$ cat src/rtl/riscv_bus_pkg.sv
// Shared types and constants for the external memory-mapped bus arbiter.
package riscv_bus_pkg;

    localparam int unsigned BUS_ADDR_W = 32;
    localparam int unsigned BUS_DATA_W = 32;

    localparam logic MASTER_CPU = 1'b0;
    localparam logic MASTER_DBG = 1'b1;

    typedef enum logic [1:0] {
        IDLE = 2'd0,
        REQ  = 2'd1,
        WAIT = 2'd2,
        DONE = 2'd3
    } arb_state_t;

    typedef struct packed {
        logic                  rnw;
        logic [BUS_ADDR_W-1:0] addr;
        logic [BUS_DATA_W-1:0] wdata;
    } bus_req_t;

endpackage

$ cat src/rtl/rr_pick2.sv
// Combinational two-way round-robin picker: on a tie the master that was not
// granted last wins.
module rr_pick2 (
    input  logic [1:0] req_i,
    input  logic       last_i,
    output logic       gnt_valid_o,
    output logic       gnt_id_o
);

    always_comb begin
        gnt_valid_o = |req_i;
        gnt_id_o    = (&req_i) ? ~last_i : req_i[1];
    end

endmodule

$ cat src/rtl/mem_bus_arbiter.sv
// Two-master, one-slave arbiter with one outstanding transaction and registered
// slave-side outputs. Define ARB_TIMEOUT_EN to enable the wait-state timeout.
module mem_bus_arbiter
    import riscv_bus_pkg::*;
#(
    parameter int unsigned ADDR_W  = 32,
    parameter int unsigned DATA_W  = 32
`ifdef ARB_TIMEOUT_EN
    ,
    parameter int unsigned TIMEOUT = 15
`endif
) (
    input  logic              clk_i,
    input  logic              rst_i,

    input  logic              m0_req_i,
    input  logic              m0_rnw_i,
    input  logic [ADDR_W-1:0] m0_addr_i,
    input  logic [DATA_W-1:0] m0_wdata_i,
    output logic [DATA_W-1:0] m0_rdata_o,
    output logic              m0_ack_o,
    output logic              m0_err_o,

    input  logic              m1_req_i,
    input  logic              m1_rnw_i,
    input  logic [ADDR_W-1:0] m1_addr_i,
    input  logic [DATA_W-1:0] m1_wdata_i,
    output logic [DATA_W-1:0] m1_rdata_o,
    output logic              m1_ack_o,
    output logic              m1_err_o,

    output logic              s_req_o,
    output logic              s_rnw_o,
    output logic [ADDR_W-1:0] s_addr_o,
    output logic [DATA_W-1:0] s_wdata_o,
    input  logic [DATA_W-1:0] s_rdata_i,
    input  logic              s_ack_i,

    output logic              busy_o,
    output logic              owner_o
);

    arb_state_t        state_q, state_d;
    logic              owner_q, owner_d;
    logic              last_q, last_d;
    logic              s_req_q, s_req_d;
    logic              s_rnw_q, s_rnw_d;
    logic [ADDR_W-1:0] s_addr_q, s_addr_d;
    logic [DATA_W-1:0] s_wdata_q, s_wdata_d;
    logic [DATA_W-1:0] rdata_q, rdata_d;
    logic              ack_q, ack_d;
`ifdef ARB_TIMEOUT_EN
    logic              err_q, err_d;
    logic [7:0]        cnt_q, cnt_d;
`endif

    logic gnt_valid;
    logic gnt_id;

    rr_pick2 u_pick (
        .req_i       ({m1_req_i, m0_req_i}),
        .last_i      (last_q),
        .gnt_valid_o (gnt_valid),
        .gnt_id_o    (gnt_id)
    );

    always_comb begin
        state_d   = state_q;
        owner_d   = owner_q;
        last_d    = last_q;
        s_req_d   = s_req_q;
        s_rnw_d   = s_rnw_q;
        s_addr_d  = s_addr_q;
        s_wdata_d = s_wdata_q;
        rdata_d   = rdata_q;
        ack_d     = 1'b0;
`ifdef ARB_TIMEOUT_EN
        err_d     = 1'b0;
        cnt_d     = cnt_q;
`endif

        case (state_q)
            IDLE: begin
                if (gnt_valid) begin
                    owner_d   = gnt_id;
                    s_rnw_d   = (gnt_id == MASTER_DBG) ? m1_rnw_i   : m0_rnw_i;
                    s_addr_d  = (gnt_id == MASTER_DBG) ? m1_addr_i  : m0_addr_i;
                    s_wdata_d = (gnt_id == MASTER_DBG) ? m1_wdata_i : m0_wdata_i;
                    s_req_d   = 1'b1;
                    state_d   = REQ;
`ifdef ARB_TIMEOUT_EN
                    cnt_d     = '0;
`endif
                end
            end
            REQ, WAIT: begin
                // A slave ack on the expiry cycle still wins over the timeout.
                if (s_ack_i) begin
                    s_req_d = 1'b0;
                    ack_d   = 1'b1;
                    rdata_d = s_rnw_q ? s_rdata_i : '0;
                    state_d = DONE;
                end
`ifdef ARB_TIMEOUT_EN
                else if (cnt_q + 8'd1 >= 8'(TIMEOUT)) begin
                    s_req_d = 1'b0;
                    ack_d   = 1'b1;
                    err_d   = 1'b1;
                    rdata_d = '0;
                    state_d = DONE;
                end else begin
                    cnt_d   = cnt_q + 8'd1;
                    state_d = WAIT;
                end
`else
                else begin
                    state_d = WAIT;
                end
`endif
            end
            DONE: begin
                last_d  = owner_q;
                state_d = IDLE;
            end
            default: state_d = IDLE;
        endcase
    end

    always_ff @(posedge clk_i) begin
        if (rst_i) begin
            state_q   <= IDLE;
            owner_q   <= MASTER_CPU;
            last_q    <= MASTER_DBG;
            s_req_q   <= 1'b0;
            s_rnw_q   <= 1'b1;
            s_addr_q  <= '0;
            s_wdata_q <= '0;
            rdata_q   <= '0;
            ack_q     <= 1'b0;
`ifdef ARB_TIMEOUT_EN
            err_q     <= 1'b0;
            cnt_q     <= '0;
`endif
        end else begin
            state_q   <= state_d;
            owner_q   <= owner_d;
            last_q    <= last_d;
            s_req_q   <= s_req_d;
            s_rnw_q   <= s_rnw_d;
            s_addr_q  <= s_addr_d;
            s_wdata_q <= s_wdata_d;
            rdata_q   <= rdata_d;
            ack_q     <= ack_d;
`ifdef ARB_TIMEOUT_EN
            err_q     <= err_d;
            cnt_q     <= cnt_d;
`endif
        end
    end

    assign busy_o    = (state_q != IDLE);
    assign owner_o   = owner_q;
    assign s_req_o   = s_req_q;
    assign s_rnw_o   = s_rnw_q;
    assign s_addr_o  = s_addr_q;
    assign s_wdata_o = s_wdata_q;

    // ack_q is only ever set in DONE, so gating by owner steers the pulse.
    assign m0_ack_o   = ack_q & (owner_q == MASTER_CPU);
    assign m1_ack_o   = ack_q & (owner_q == MASTER_DBG);
    assign m0_rdata_o = (owner_q == MASTER_CPU) ? rdata_q : '0;
    assign m1_rdata_o = (owner_q == MASTER_DBG) ? rdata_q : '0;

`ifdef ARB_TIMEOUT_EN
    assign m0_err_o = err_q & (owner_q == MASTER_CPU);
    assign m1_err_o = err_q & (owner_q == MASTER_DBG);
`else
    assign m0_err_o = 1'b0;
    assign m1_err_o = 1'b0;
`endif

endmodule

$ cat config.mk
export PLATFORM = ihp-sg13g2
export DESIGN_NAME = mem_bus_arbiter
export DESIGN_NICKNAME = d
export VERILOG_FILES = /design/src/rtl/riscv_bus_pkg.sv /design/src/rtl/rr_pick2.sv /design/src/rtl/mem_bus_arbiter.sv
export SDC_FILE = /design/constraint.sdc
export NUM_CORES = 1
export LEC_CHECK = 0
export ABC_AREA = 1
export BUFFER_PORTS_ARGS = -buffer_cell sg13g2_buf_1
export CAP_MARGIN = 20
export CORE_MARGIN = 25
export CORE_UTILIZATION = 23
export DETAILED_ROUTE_END_ITERATION = 6
export GPL_TIMING_DRIVEN = 0
export PLACE_DENSITY = 0.51
export SYNTH_ARGS = -nofsm -noshare
export SYNTH_HDL_FRONTEND = slang
export SYNTH_SLANG_ARGS = --single-unit
$ cat constraint.sdc
create_clock -name clk_i -period 2.6 [get_ports clk_i]
set_clock_uncertainty 0.15 [all_clocks]
set_input_delay 0.65 -clock clk_i [delete_from_list [all_inputs] [get_ports clk_i]]
set_output_delay 0.65 -clock clk_i [all_outputs]
set_load 0.005 [all_outputs]
$ cat ihp-sg13g2_excerpts/config.mk
# Some lines of ihp-sg13g2/config.mk
# The design's config.mk overrides what is set with ?=.
export DONT_USE_CELLS += \
sg13g2_lgcp_1 \
sg13g2_sighold \
sg13g2_slgcp_1 \
sg13g2_dfrbp_2
export CORE_MARGIN ?= 17.5
export PLACE_DENSITY ?= 0.65
export MIN_ROUTING_LAYER    ?= Metal2
export MAX_ROUTING_LAYER    ?= Metal5
$ cat ihp-sg13g2_excerpts/tech.lef
# Some lines of ihp-sg13g2/lef/sg13g2_tech.lef
LAYER Metal1
  TYPE ROUTING ;
  DIRECTION HORIZONTAL ;
  PITCH 0.42 ;
  WIDTH 0.16 ;
END Metal1
LAYER Metal2
  TYPE ROUTING ;
  DIRECTION VERTICAL ;
  PITCH 0.48 ;
  WIDTH 0.20 ;
END Metal2
LAYER Metal3
  TYPE ROUTING ;
  DIRECTION HORIZONTAL ;
  PITCH 0.42 ;
  WIDTH 0.20 ;
END Metal3
LAYER Metal4
  TYPE ROUTING ;
  DIRECTION VERTICAL ;
  PITCH 0.48 ;
  WIDTH 0.20 ;
END Metal4
LAYER Metal5
  TYPE ROUTING ;
  DIRECTION HORIZONTAL ;
  PITCH 0.42 ;
  WIDTH 0.20 ;
END Metal5
# Some lines of ihp-sg13g2/lef/sg13g2_stdcell.lef
SITE CoreSite
  CLASS CORE ;
  SIZE 0.48 BY 3.78 ;
END CoreSite
$ cat ihp-sg13g2_excerpts/setRC.tcl
# Some lines of ihp-sg13g2/setRC.tcl
# kohm/um and pF/um, for estimates until the routed wires are extracted.
set_layer_rc -layer Metal2 -resistance 2.53519E-03 -capacitance 1.69121E-04
set_layer_rc -layer Metal3 -resistance 1.54329E-03 -capacitance 1.82832E-04
set_layer_rc -layer Metal4 -resistance 6.31424E-04 -capacitance 1.66454E-04
set_layer_rc -layer Metal5 -resistance 6.84051E-04 -capacitance 8.57431E-05
set_wire_rc -signal -resistance 2.07259E-03 -capacitance 1.73072E-04
set_wire_rc -clock -resistance 2.48603E-03 -capacitance 1.44812E-04
$ cat ihp-sg13g2_excerpts/cells.lib
/* Parts of the Liberty data used for synthesis and timing (excerpt, values as in the source). It
   holds, for a selection of cell families, the type with the most instances after synthesis of the
   first run. Some cells of the worst setup path after layout of the first run are included. Delay
   tables are given for some arcs of that path, cut to the rows and columns near its slews and
   loads. Other cells, attributes and tables are omitted. */
/* ihp-sg13g2/lib/sg13g2_stdcell_typ_1p20V_25C.lib */
library (sg13g2_stdcell_typ_1p20V_25C) {
  delay_model : table_lookup;
  capacitive_load_unit (1,pf);
  leakage_power_unit : "1pW";
  time_unit : "1ns";
  voltage_unit : "1V";
  nom_temperature : 25;
  nom_voltage : 1.2;
  operating_conditions (sg13g2_stdcell_typ_1p20V_25C) {
    process : 1;
    temperature : 25;
    voltage : 1.2;
  }
  lu_table_template (TIMING_DELAY_7x7ds1) {
    variable_1 : input_net_transition;
    variable_2 : total_output_net_capacitance;
  }
  cell (sg13g2_buf_1) {
    area : 7.2576;
    pin (X) {
      direction : "output";
      function : "A";
      max_capacitance : 0.3;
      timing () {
        related_pin : "A";
        timing_sense : positive_unate;
        timing_type : combinational;
        cell_rise (TIMING_DELAY_7x7ds1) {
          index_1 ("0.0186, 0.0966, 0.174");
          index_2 ("0.001, 0.0234, 0.039, 0.0648, 0.108, 0.18");
          values ( \
            "0.0497009, 0.115315, 0.158891, 0.230819, 0.350969, 0.551218", \
            "0.0829743, 0.149228, 0.192875, 0.26469, 0.385024, 0.585176", \
            "0.103788, 0.170779, 0.214343, 0.286279, 0.406452, 0.606907" \
          );
        }
      }
    }
    pin (A) {
      direction : "input";
      capacitance : 0.00226339;
    }
  }
  cell (sg13g2_buf_16) {
    area : 45.36;
    pin (X) {
      direction : "output";
      function : "A";
      max_capacitance : 4.8;
      timing () {
        related_pin : "A";
        timing_sense : positive_unate;
        timing_type : combinational;
        cell_rise (TIMING_DELAY_7x7ds1) {
          index_1 ("0.0186, 0.0966, 0.174, 0.3294, 0.6408, 1.263");
          index_2 ("0.001, 0.3744");
          values ( \
            "0.0559696, 0.129942", \
            "0.09361, 0.168776", \
            "0.118026, 0.195208", \
            "0.153532, 0.234971", \
            "0.20233, 0.294003", \
            "0.267844, 0.375442" \
          );
        }
      }
    }
    pin (A) {
      direction : "input";
      capacitance : 0.0170499;
    }
  }
  cell (sg13g2_buf_8) {
    area : 23.5872;
    pin (X) {
      direction : "output";
      function : "A";
      max_capacitance : 2.4;
      timing () {
        related_pin : "A";
        timing_sense : positive_unate;
        timing_type : combinational;
        cell_rise (TIMING_DELAY_7x7ds1) {
          index_1 ("0.0186, 0.0966");
          index_2 ("0.001, 0.1872");
          values ( \
            "0.0558704, 0.128711", \
            "0.0936785, 0.167695" \
          );
        }
      }
    }
    pin (A) {
      direction : "input";
      capacitance : 0.00856578;
    }
  }
  cell (sg13g2_dfrbpq_1) {
    area : 48.9888;
    cell_leakage_power : 510.516;
    pin (Q) {
      direction : "output";
      function : "IQ";
      max_capacitance : 0.3;
    }
    pin (CLK) {
      direction : "input";
      capacitance : 0.00276968;
    }
    pin (D) {
      direction : "input";
      capacitance : 0.00141962;
    }
    pin (RESET_B) {
      direction : "input";
      capacitance : 0.00508666;
    }
    ff (IQ,IQN) {
      clear : "RESET_B'";
      clocked_on : "CLK";
      next_state : "D";
    }
  }
  cell (sg13g2_nand2_1) {
    area : 7.2576;
    cell_leakage_power : 81.2456;
    pin (Y) {
      direction : "output";
      function : "!(A*B)";
      max_capacitance : 0.3;
    }
    pin (A) {
      direction : "input";
      capacitance : 0.00288593;
    }
    pin (B) {
      direction : "input";
      capacitance : 0.00297812;
    }
  }
  cell (sg13g2_nand2_2) {
    area : 10.8864;
    pin (Y) {
      direction : "output";
      function : "!(A*B)";
      max_capacitance : 0.6;
      timing () {
        related_pin : "B";
        timing_sense : negative_unate;
        timing_type : combinational;
        cell_fall (TIMING_DELAY_7x7ds1) {
          index_1 ("0.174, 0.3294, 0.6408");
          index_2 ("0.001, 0.0468");
          values ( \
            "0.0707263, 0.201703", \
            "0.0874377, 0.253501", \
            "0.109149, 0.33448" \
          );
        }
      }
    }
    pin (A) {
      direction : "input";
      capacitance : 0.00559162;
    }
    pin (B) {
      direction : "input";
      capacitance : 0.00571313;
    }
  }
  cell (sg13g2_nor2_2) {
    area : 10.8864;
    pin (Y) {
      direction : "output";
      function : "!(A+B)";
      max_capacitance : 0.3;
      timing () {
        related_pin : "B";
        timing_sense : negative_unate;
        timing_type : combinational;
        cell_rise (TIMING_DELAY_7x7ds1) {
          index_1 ("0.0186, 0.0966");
          index_2 ("0.001, 0.0234");
          values ( \
            "0.0310609, 0.0993172", \
            "0.0515849, 0.133242" \
          );
        }
        cell_fall (TIMING_DELAY_7x7ds1) {
          index_1 ("0.0186, 0.0966");
          index_2 ("0.001, 0.0234");
          values ( \
            "0.0197571, 0.0476104", \
            "0.0386333, 0.0870498" \
          );
        }
      }
    }
    pin (A) {
      direction : "input";
      capacitance : 0.00580332;
    }
    pin (B) {
      direction : "input";
      capacitance : 0.00560432;
    }
  }
  cell (sg13g2_nor2b_1) {
    area : 9.072;
    cell_leakage_power : 130.258;
    pin (Y) {
      direction : "output";
      function : "!(A+!B_N)";
      max_capacitance : 0.3;
    }
    pin (A) {
      direction : "input";
      capacitance : 0.00292348;
    }
    pin (B_N) {
      direction : "input";
      capacitance : 0.00226593;
    }
  }
}
Cells and area after synthesis of the first run, for the excerpt's cell types --
Cells by type:
- nand2_1 | number 230, area 1669.2 um^2
- dfrbpq_1 | number 103, area 5045.8 um^2
- nor2b_1 | number 97, area 880.0 um^2
- nor2_2 | number 57, area 620.5 um^2
- nand2_2 | number 36, area 391.9 um^2
- buf_1 | number 23, area 166.9 um^2
- buf_16 | number 11, area 499.0 um^2
- buf_8 | number 10, area 235.9 um^2
- other types (14) | number 311, area 2482.1 um^2
- total | number 878, area 11991.4 um^2

Worst setup path after layout of the first run, arc by arc --
With extracted wires. A load is pins plus wire; the timer also models wire resistance, so a delay can differ from the table's value at that load.
Launch: path kind in2reg, arrival at the input port 0.6500 ns
Arcs:
- buf_1 | timing arc A->X, transitions rise->rise, input wire delay 0.0000 ns, input slew 0.0001 ns, output load 0.0232 pF, cell delay 0.1062 ns
- nor2_1 | timing arc A->Y, transitions rise->fall, input wire delay 0.0006 ns, input slew 0.1007 ns, output load 0.0069 pF, cell delay 0.0714 ns
- nor2_2 | timing arc A->Y, transitions fall->rise, input wire delay 0.0001 ns, input slew 0.0458 ns, output load 0.0135 pF, cell delay 0.0861 ns
- buf_8 | timing arc A->X, transitions rise->rise, input wire delay 0.0002 ns, input slew 0.0728 ns, output load 0.0492 pF, cell delay 0.1010 ns
- buf_16 | timing arc A->X, transitions rise->rise, input wire delay 0.0006 ns, input slew 0.0384 ns, output load 0.0481 pF, cell delay 0.0747 ns
- buf_1 | timing arc A->X, transitions rise->rise, input wire delay 0.0003 ns, input slew 0.0262 ns, output load 0.1695 pF, cell delay 0.5185 ns
- buf_16 | timing arc A->X, transitions rise->rise, input wire delay 0.0128 ns, input slew 0.6895 ns, output load 0.0238 pF, cell delay 0.2131 ns
- buf_1 | timing arc A->X, transitions rise->rise, input wire delay 0.0003 ns, input slew 0.0484 ns, output load 0.0754 pF, cell delay 0.2723 ns
- nand2_2 | timing arc B->Y, transitions rise->fall, input wire delay 0.0014 ns, input slew 0.3102 ns, output load 0.0091 pF, cell delay 0.1138 ns
- nor2_2 | timing arc B->Y, transitions fall->rise, input wire delay 0.0002 ns, input slew 0.0707 ns, output load 0.0070 pF, cell delay 0.0656 ns
- nor2_2 | timing arc B->Y, transitions rise->fall, input wire delay 0.0000 ns, input slew 0.0542 ns, output load 0.0019 pF, cell delay 0.0299 ns
End of the path: arrival time 2.3192 ns, data required time 2.6359 ns, path slack 0.3168 ns

==> flow_metrics.tcl, run 1 <==
set metrics [dict create \
    dpl_cell_area_mm2 0.0153 \
    clock_latency_ps 300 \
    cts_made_buffers 17 \
    cts-resized-gates 0 \
    maxSlewViolCount 0 \
    p_int_mw 4.36 \
    start_kind "input port" \
    layout.nets 1526 \
    grt_max_degree 17 \
    path_max_fanout 8 \
    p_sw_share_pct 26.2 \
    hold_viol 0 \
    die_w_um 278 \
    gp_routability_congestion 0.605 \
    track_usage_pct 6.73 \
    drtIter0Drc 254 \
    clock-sinks 103 \
    io_pins 303 \
    startpoint "m0_req_i" \
    area_growth_pct 34.6 \
    slowest_stage "buf_1" \
    outcome "finished, violations left" \
    cts_hold_buf 0 \
    timing.fmax_ghz 0.438 \
    relSlewSlack_pct 72.5 \
    cts_setup_buffers 0 \
    cts-htree-levels 4 \
    clock_path_buffers 2 \
    drv_cap 0 \
    syn_area_mm2 0.0120 \
    synth_warnings 1 \
    grt_pass1_wl_um 56400 \
    synthCells 878 \
    end_kind "flip-flop" \
    drv_fanout 1 \
    power_density_mw_per_mm2 366 \
    path_cells "buf_1 -> nor2_1 -> nor2_2 -> buf_8 -> buf_16 -> buf_1 -> buf_16 -> buf_1 -> nand2_2 -> nor2_2 -> nor2_2" \
    crit-reg2reg-capture "s_wdata_o[9]$_SDFFE_PP0P_" \
    syn_area_per_cell_um2 13.7 \
    worst_ep_arrival_time_ps 2320 \
    cpPeakStageDelay_ps 520 \
    synth.distinct_cells 22 \
    p_sw_mw 1.55 \
    routed-via-count 6654 \
    die-area_mm2 0.0775 \
    endpoint "s_wdata_o[9]$_SDFFE_PP0P_" \
    setup_viol 0 \
    violations "max-fanout violations" \
    taps 0 \
    grt_pass1_vias 7323 \
    row_count 60 \
    grt_setup_unrepaired "false" \
    io_buffers 298 \
    wl_metal2_um 18800 \
    ys.flop_type "dfrbpq_1" \
    initial_core_util_pct 23.2 \
    cts_tree "done" \
    ant_nets 0 \
    dp_hpwl_um 34300 \
    top_layer "Metal4" \
    num_antenna_cells 0 \
    period_minus_slack_ps 2280 \
    drtPass1Iterations 4 \
    die_h_um 278 \
    pwr-share-comb_pct 29.5 \
    antenna_found_initial 0 \
    rr_worst_depth 11 \
    grt.overflow.total 0 \
    dp.cells 1340 \
    pwr-share-seq_pct 45.7 \
    clkPwrFrac_pct 24.8 \
    hold_class "reg2reg" \
    critical_path_class "in2reg" \
    design_area_mm2 0.0161 \
    dr_wl_metal3_um 20700 \
    routedWlPerCell_um 29.2 \
    rrSetupSlack_ps 480 \
    worst_pin_slew_ps 689 \
    cts_root_buf "buf_8" \
    required_ps 2640 \
    drc_errors 0 \
    final_cells 1366 \
    fin_crit_sh_pct 87.8 \
    wl_metal4_um 414 \
    drive_above_1_share_pct 11.6 \
    r2r_start "state_q[1]$_SDFFE_PP0P_" \
    core_area_mm2 0.0516 \
    drt_wl_total_um 39900 \
    clkTransAtPathRegs_ps 30 \
    ys_seq_area_share_pct 42.1 \
    cellLeakagePower_nw 2280 \
    finalPower_mw 5.91 \
    vias_per_cell 4.87 \
    vdd_drop_max_mv 19.2 \
    ys_ff_latch 103 \
]
## per-layer routing
metal / GRT usage [%] / vias up
Metal1: - / 3614
Metal2: 14.5 / 2974
Metal3: 12.5 / 66
Metal4: 0 / 0
Metal5: 0 / -
## through the flow
stage / hold slack, ps / TNS (ps) / worst slack [ps] / util [%]
after floorplan: 126 / 0 / 1090 / -
after global routing: 166 / 0 / 181 / 31.3
final: 143 / 0 / 317 / 31.3
after CTS: 145 / 0 / 250 / 31.3
after global placement: 130 / 0 / 730 / 28.9
after detailed placement: 136 / -326 / -62.9 / 29.7
## state kept, by name, indices dropped and copies added (netlist names)
register and count:
ack_q 1, last_q 1, owner_o 1, rdata_q 32, s_addr_o 32, s_req_o 1, s_rnw_o 1, s_wdata_o 32
state_q 2
## layout make-up
cell class	count	area, µm²
Buffer	70	1180
Multi-Input combinational cell	636	5390
Inverter	67	367
Tie cell	105	762
Sequential cell	103	5050
Clock buffer	17	749
Fill cell	3606	35500
Clock inverter	9	49.0
Timing Repair Buffer	359	2610
## critical path: cells and delay by family
family / cells / cell delay (ps)
buffers and inverters: 6 / 1280
AND/OR/NAND/NOR: 5 / 370
## cells in the final DEF (no fill, tap or decap), drive strengths merged
master | netlist | routed
a21oi | 3 | 3
and2 | 1 | 1
buf | 70 | 446
dfrbpq | 103 | 103
inv | 67 | 76
nand2 | 266 | 266
nand2b | 1 | 1
nand3 | 66 | 66
nand3b | 1 | 1
nor2 | 135 | 135
nor2b | 97 | 97
o21ai | 65 | 65
tiehi | 1 | 103
tielo | 1 | 2
xor2 | 1 | 1
## cell usage after synthesis (3+ instances only)
cell,number,area (µm²)
nand2_1,230,1670
dfrbpq_1,103,5050
nor2b_1,97,880
nor2_1,78,566
inv_1,66,359
nand3_1,66,599
o21ai_1,65,590
nor2_2,57,621
nand2_2,36,392
buf_1,23,167
buf_2,19,172
buf_16,11,499
buf_8,10,236
buf_4,7,102
a21oi_1,3,27.2
## kinds of logic after synthesis
| family | Yosys count | synth area share, % |
|---|---|---|
| AO/OA/AOI/OAI | 68 | 5.14 |
| XOR/XNOR | 1 | 0.121 |
| buffers and inverters | 137 | 12.9 |
| flip-flops | 103 | 42.1 |
| other | 2 | 0.121 |
| AND/OR/NAND/NOR | 567 | 39.7 |
## power groups by stage
stage	logic, mW	clock network (mW)	registers, mW
finish	1.74	1.46	2.70
global route	1.96	1.58	2.73
CTS	1.78	1.52	2.70
detailed placement	1.77	0	2.72
global placement	1.67	0	2.71
floorplan	1.11	0	2.71
## worst min-delay path by stage
stage / from / endpoint / cells after the start
floorplan: s_req_o$_SDFFE_PP0P_ / s_req_o$_SDFFE_PP0P_ / 2
global placement: s_req_o$_SDFFE_PP0P_ / s_req_o$_SDFFE_PP0P_ / 2
detailed placement: s_req_o$_SDFFE_PP0P_ / s_req_o$_SDFFE_PP0P_ / 2
CTS: s_req_o$_SDFFE_PP0P_ / s_req_o$_SDFFE_PP0P_ / 2
global route: s_req_o$_SDFFE_PP0P_ / s_req_o$_SDFFE_PP0P_ / 2
finish: s_req_o$_SDFFE_PP0P_ / s_req_o$_SDFFE_PP0P_ / 2
Note: power is estimated with default switching activity, not from simulation.
==> run 2: changes to the inputs <==
Settings changed: CORE_MARGIN 25 to not set, PLACE_DENSITY 0.51 to 0.53.
Clock period 2.6 ns to 1.85 ns, I/O delays scaled along.
==> run 2 against run 1 <==
  * The run still ends with max-fanout violations unresolved
  * Wire length down 6.6%
  * Largest cell class unchanged
  * Largest power group unchanged
  * Total power up 39%
  * Register-to-register slack worse by 300 ps
  * Sequential power up 41%
  * Non-clock buffer count down 1
  * Sequential share of layout area about the same
  * Combinational power up 38%
  * Worst hold slack about the same
==> flow_metrics.tcl, run 2 (synthesized netlist as in run 1, its figures left out) <==
set metrics [dict create \
    layout_commonest_cell "buf_1" \
    cts_root_buf "buf_8" \
    setup_viol 0 \
    critical_path_class "reg2out" \
    vdd_drop_max_mv 6.46 \
    fin_crit_sh_pct 93.5 \
    initial_core_util_pct 23.2 \
    relSlewSlack_pct 86.0 \
    p_sw_share_pct 25.8 \
    utilization_pct 31.3 \
    pwr-share-comb_pct 29.2 \
    die_h_um 263 \
    die_w_um 263 \
    grt_pass1_vias 7149 \
    pwr-share-seq_pct 46.2 \
    p_int_mw 6.10 \
    final_cell_mix "buf_1 (377), nand2_1 (230), tiehi (103)" \
    drive_above_1_share_pct 12.0 \
    core_area_mm2 0.0517 \
    worst_pin_slew_ps 352 \
    drc_errors 0 \
    io_pins 303 \
    drt_wl_total_um 37200 \
    cts-resized-gates 7 \
    dp_hpwl_um 32000 \
    p_sw_mw 2.13 \
    final.setup.tns_ps 0 \
    taps 0 \
    cts-htree-levels 4 \
    r2r_start "state_q[1]$_SDFFE_PP0P_" \
    layout.nets 1525 \
    power_density_mw_per_mm2 509 \
    hold_class "reg2reg" \
    area_growth_pct 34.8 \
    grt_max_degree 17 \
    violations "max-fanout violations" \
    track_usage_pct 6.99 \
    outcome "finished, violations left" \
    dp.cells 1340 \
    timing.fmax_ghz 0.578 \
    start_kind "flip-flop" \
    cts_tree "done" \
    grt_pass1_wl_um 53400 \
    row_count 60 \
    cts_hold_buf 0 \
    end_kind "output port" \
    hold_start "s_req_o$_SDFFE_PP0P_" \
    drtPass1Iterations 4 \
    drtIter0Drc 203 \
    ant_nets 0 \
    die-area_mm2 0.0693 \
    routedWlPerCell_um 27.3 \
    startpoint "owner_o$_SDFFE_PP0P_" \
    hold_viol 0 \
    dr_wl_metal3_um 19300 \
    routed-via-count 6545 \
    drv_cap 0 \
    grt_setup_unrepaired "false" \
    wl_metal4_um 379 \
    worst_ep_arrival_time_ps 1120 \
    grt.overflow.total 0 \
    cts_setup_buffers 0 \
    cts_made_buffers 17 \
    clkTransAtPathRegs_ps 30 \
    path_max_fanout 8 \
    wl_metal2_um 17600 \
    maxSlewViolCount 0 \
    period_minus_slack_ps 1730 \
    cellLeakagePower_nw 2280 \
    antenna_found_initial 0 \
    clock_path_buffers 2 \
    clock-sinks 103 \
    required_ps 1240 \
    vias_per_cell 4.79 \
    final_cells 1365 \
    gp_routability_congestion 0.586 \
    clkPwrFrac_pct 24.7 \
    drv_fanout 1 \
    clock_latency_ps 300 \
    io_buffers 298 \
    num_antenna_cells 0 \
]
==> run 2: cell types whose count changed in the layout (fill, tap and decap cells not counted) <==
cell	delta
dfrbpq_2	+1
buf_4	+3
dfrbpq_1	-1
nor2_2	+1
nor2_1	-1
buf_2	+1
buf_1	-5
==> run 2: critical path: stages, from the launching register on <==
cell and delay [ps]:
dfrbpq_2 200, buf_2 100, buf_4 100, buf_2 90, buf_4 110, nor2_1 100, buf_1 110
==> run 2: worst paths after layout <==
kind,to,slack (ps),cells past startpoint
setup / recovery,m0_rdata_o[29],120,6
hold / removal,s_req_o$_SDFFE_PP0P_,140,2
setup reg to reg,s_wdata_o[7]$_SDFFE_PP0P_,180,11
hold reg to reg,s_req_o$_SDFFE_PP0P_,140,2
==> run 2: per-stage QoR <==
step           hold slack (ps)  setup slack [ps]  power [mW]  cell area [µm²]
2_1_floorplan              126               532        5.36            12700
3_3_place_gp               131               251        6.13            14900
3_5_place_dp               141              -571        6.29            15300
4_1_cts                    150              22.3        8.36            16200
5_1_grt                    172              14.4        8.70            16200
6_report                   143               121        8.23            16200
==> run 2: final cells by class <==
cell class | count | area [µm²]
timing repair buffer | 359 | 2630
inverter | 67 | 367
multi-input combinational | 636 | 5390
fill | 3600 | 35500
tie | 105 | 762
clock buffer | 17 | 749
sequential | 103 | 5050
clock inverter | 9 | 49.0
buffer | 69 | 1170
==> run 2: metal layers <==
| metal | track usage [%] | vias up | part of all wire (%) |
|---|---|---|---|
| Metal1 | - | 3618 | - |
| Metal2 | 14.9 | 2864 | 47 |
| Metal3 | 13.1 | 63 | 52 |
| Metal4 | 0 | 0 | 1.0 |
| Metal5 | 0 | - | 0 |
==> run 2: power groups by stage <==
stage               clock network (mW)  registers (mW)  logic, mW
floorplan                            0            3.80       1.56
global placement                     0            3.82       2.31
detailed placement                   0            3.83       2.46
CTS                               2.11            3.80       2.44
global route                      2.19            3.83       2.68
finish                            2.03            3.80       2.40
==> run 3: changes to the inputs <==
Settings changed: CTS_BUF_LIST set to sg13g2_buf_8.
==> run 3 against run 2 <==
  * The flow still finishes with violations (max-fanout violations)
  * Cell count unchanged
  * Worst setup slack better by 0.63 ps
  * Register-to-register slack about the same
  * First-iteration DRC count up 0.49%
  * Worst hold slack better by 1.3 ps
  * Sequential power about the same
  * Flip-flop and latch count unchanged
  * Die area unchanged
  * Non-clock buffer count unchanged
  * Critical path type unchanged
  * Critical endpoint unchanged
  * Largest cell class unchanged
==> flow_metrics.tcl, run 3 (synthesized netlist as in run 1, its figures left out) <==
set metrics [dict create \
    dr_wl_metal3_um 19200 \
    holdWs_ps 145 \
    routedWlPerCell_um 27.3 \
    gp_routability_congestion 0.586 \
    cts_tree "done" \
    path_cells "buf_2 -> buf_2 -> buf_1 -> buf_4 -> nor2_1 -> buf_1" \
    period_minus_slack_ps 1730 \
    final_cell_mix "buf_1 (376), nand2_1 (230), tiehi (103)" \
    r2r_start "state_q[1]$_SDFFE_PP0P_" \
    die-area_mm2 0.0693 \
    relSlewSlack_pct 88.2 \
    io_pins 303 \
    vdd_drop_max_mv 5.25 \
    grt_max_degree 17 \
    layout_commonest_cell "buf_1" \
    outcome "finished, violations left" \
    grt.overflow.total 0 \
    critical_path_class "reg2out" \
    power_density_mw_per_mm2 474 \
    hold_end "s_req_o$_SDFFE_PP0P_" \
    ant_nets 0 \
    antenna_found_initial 0 \
    num_antenna_cells 0 \
    worst_pin_slew_ps 297 \
    die_h_um 263 \
    clock_latency_ps 240 \
    clkTransAtPathRegs_ps 40 \
    initial_core_util_pct 23.2 \
    rrSetupSlack_ps 170 \
    drc_errors 0 \
    clock_path_buffers 2 \
    end_kind "output port" \
    cts_hold_buf 0 \
    drive_above_1_share_pct 12.1 \
    slowest_stage "dfrbpq_2" \
    drv_fanout 1 \
    track_usage_pct 7.00 \
    fin_crit_sh_pct 93.4 \
    utilization_pct 30.6 \
    core_area_mm2 0.0517 \
    grt_pass1_wl_um 53400 \
    maxSlewViolCount 0 \
    row_count 60 \
    cts-htree-levels 4 \
    start_kind "flip-flop" \
    cts_made_buffers 17 \
    dp_hpwl_um 32000 \
    die_w_um 263 \
    crit-reg2reg-capture "s_wdata_o[7]$_SDFFE_PP0P_" \
    grt_pass1_vias 7152 \
    hold_class "reg2reg" \
    drtIter0Drc 204 \
    cts-resized-gates 6 \
    layout.nets 1525 \
    hold_start "s_req_o$_SDFFE_PP0P_" \
    cellLeakagePower_nw 2290 \
    routed-via-count 6546 \
    area_growth_pct 31.9 \
    clock-sinks 103 \
    wl_metal2_um 17500 \
    path_max_fanout 8 \
    required_ps 1240 \
    drtPass1Iterations 4 \
    drt_wl_total_um 37200 \
    cts_root_buf "buf_8" \
    wl_metal4_um 539 \
    rr_worst_depth 11 \
    violations "max-fanout violations" \
    cpPeakStageDelay_ps 210 \
    drv_cap 0 \
    vias_per_cell 4.80 \
    cts_setup_buffers 0 \
    taps 0 \
    io_buffers 298 \
    hold_viol 0 \
    timing.fmax_ghz 0.579 \
    holdPathStages 2 \
    setup_viol 0 \
    worst_ep_arrival_time_ps 1120 \
    grt_setup_unrepaired "false" \
]
==> run 3: cell count changes in the layout (fill, tap and decap cells not counted) <==
cell,previous run,this run
buf_16,27,11
buf_8,11,27
buf_2,20,22
buf_1,377,376
buf_4,10,9
==> run 3: how the worst max path moves through the flow <==
stage / cells past startpoint / start / slack (ps) / to
final: 6 / owner_o$_SDFFE_PP0P_ / 120 / m0_rdata_o[29]
after global routing: 6 / owner_o$_SDFFE_PP0P_ / 10 / m0_rdata_o[29]
after global placement: 5 / owner_o$_SDFFE_PP0P_ / 250 / m0_rdata_o[25]
after CTS: 6 / owner_o$_SDFFE_PP0P_ / 40 / m0_rdata_o[29]
after detailed placement: 11 / m0_req_i / -570 / s_wdata_o[7]$_SDFFE_PP0P_
after floorplan: 8 / m1_req_i / 530 / s_addr_o[2]$_SDFFE_PP0P_
==> run 3: stage by stage <==
stage                     std cells  setup WS [ps]  total power, mW  cell area, µm²  TNS (ps)
after global routing           1365           14.0             7.96           15800         0
after floorplan                 981            532             5.36           12700         0
after global placement         1279            251             6.13           14900         0
final                          1365            122             7.50           15800         0
after detailed placement       1340           -571             6.29           15300    -23500
after CTS                      1365           36.7             7.61           15800         0
==> run 3: critical path, delay by kind of cell (launching register included) <==
kind                   cells  cell delay (ps)
buffers and inverters      5              560
AND/OR/NAND/NOR            1              110
flip-flops                 1              210
==> run 3: layout make-up <==
| cell class | instances | area (µm²) |
|---|---|---|
| fill | 3631 | 35900 |
| buffer | 69 | 1170 |
| clock buffer | 17 | 401 |
| timing repair buffer | 359 | 2630 |
| clock inverter | 9 | 49.0 |
| inverter | 67 | 367 |
| sequential | 103 | 5050 |
| tie | 105 | 762 |
| multi-input combinational | 636 | 5390 |
==> run 3: where the power goes <==
group	switching, mW	internal (mW)
registers	0.155	3.64
clock network	0.622	0.687
logic	1.25	1.15
total	2.03	5.47
==> run 3: metal layers <==
layer | share of wire [%] | GRT usage [%]
Metal4 | 1.4 | 0
Metal5 | 0 | 0
Metal2 | 47 | 15.1
Metal3 | 52 | 13.0
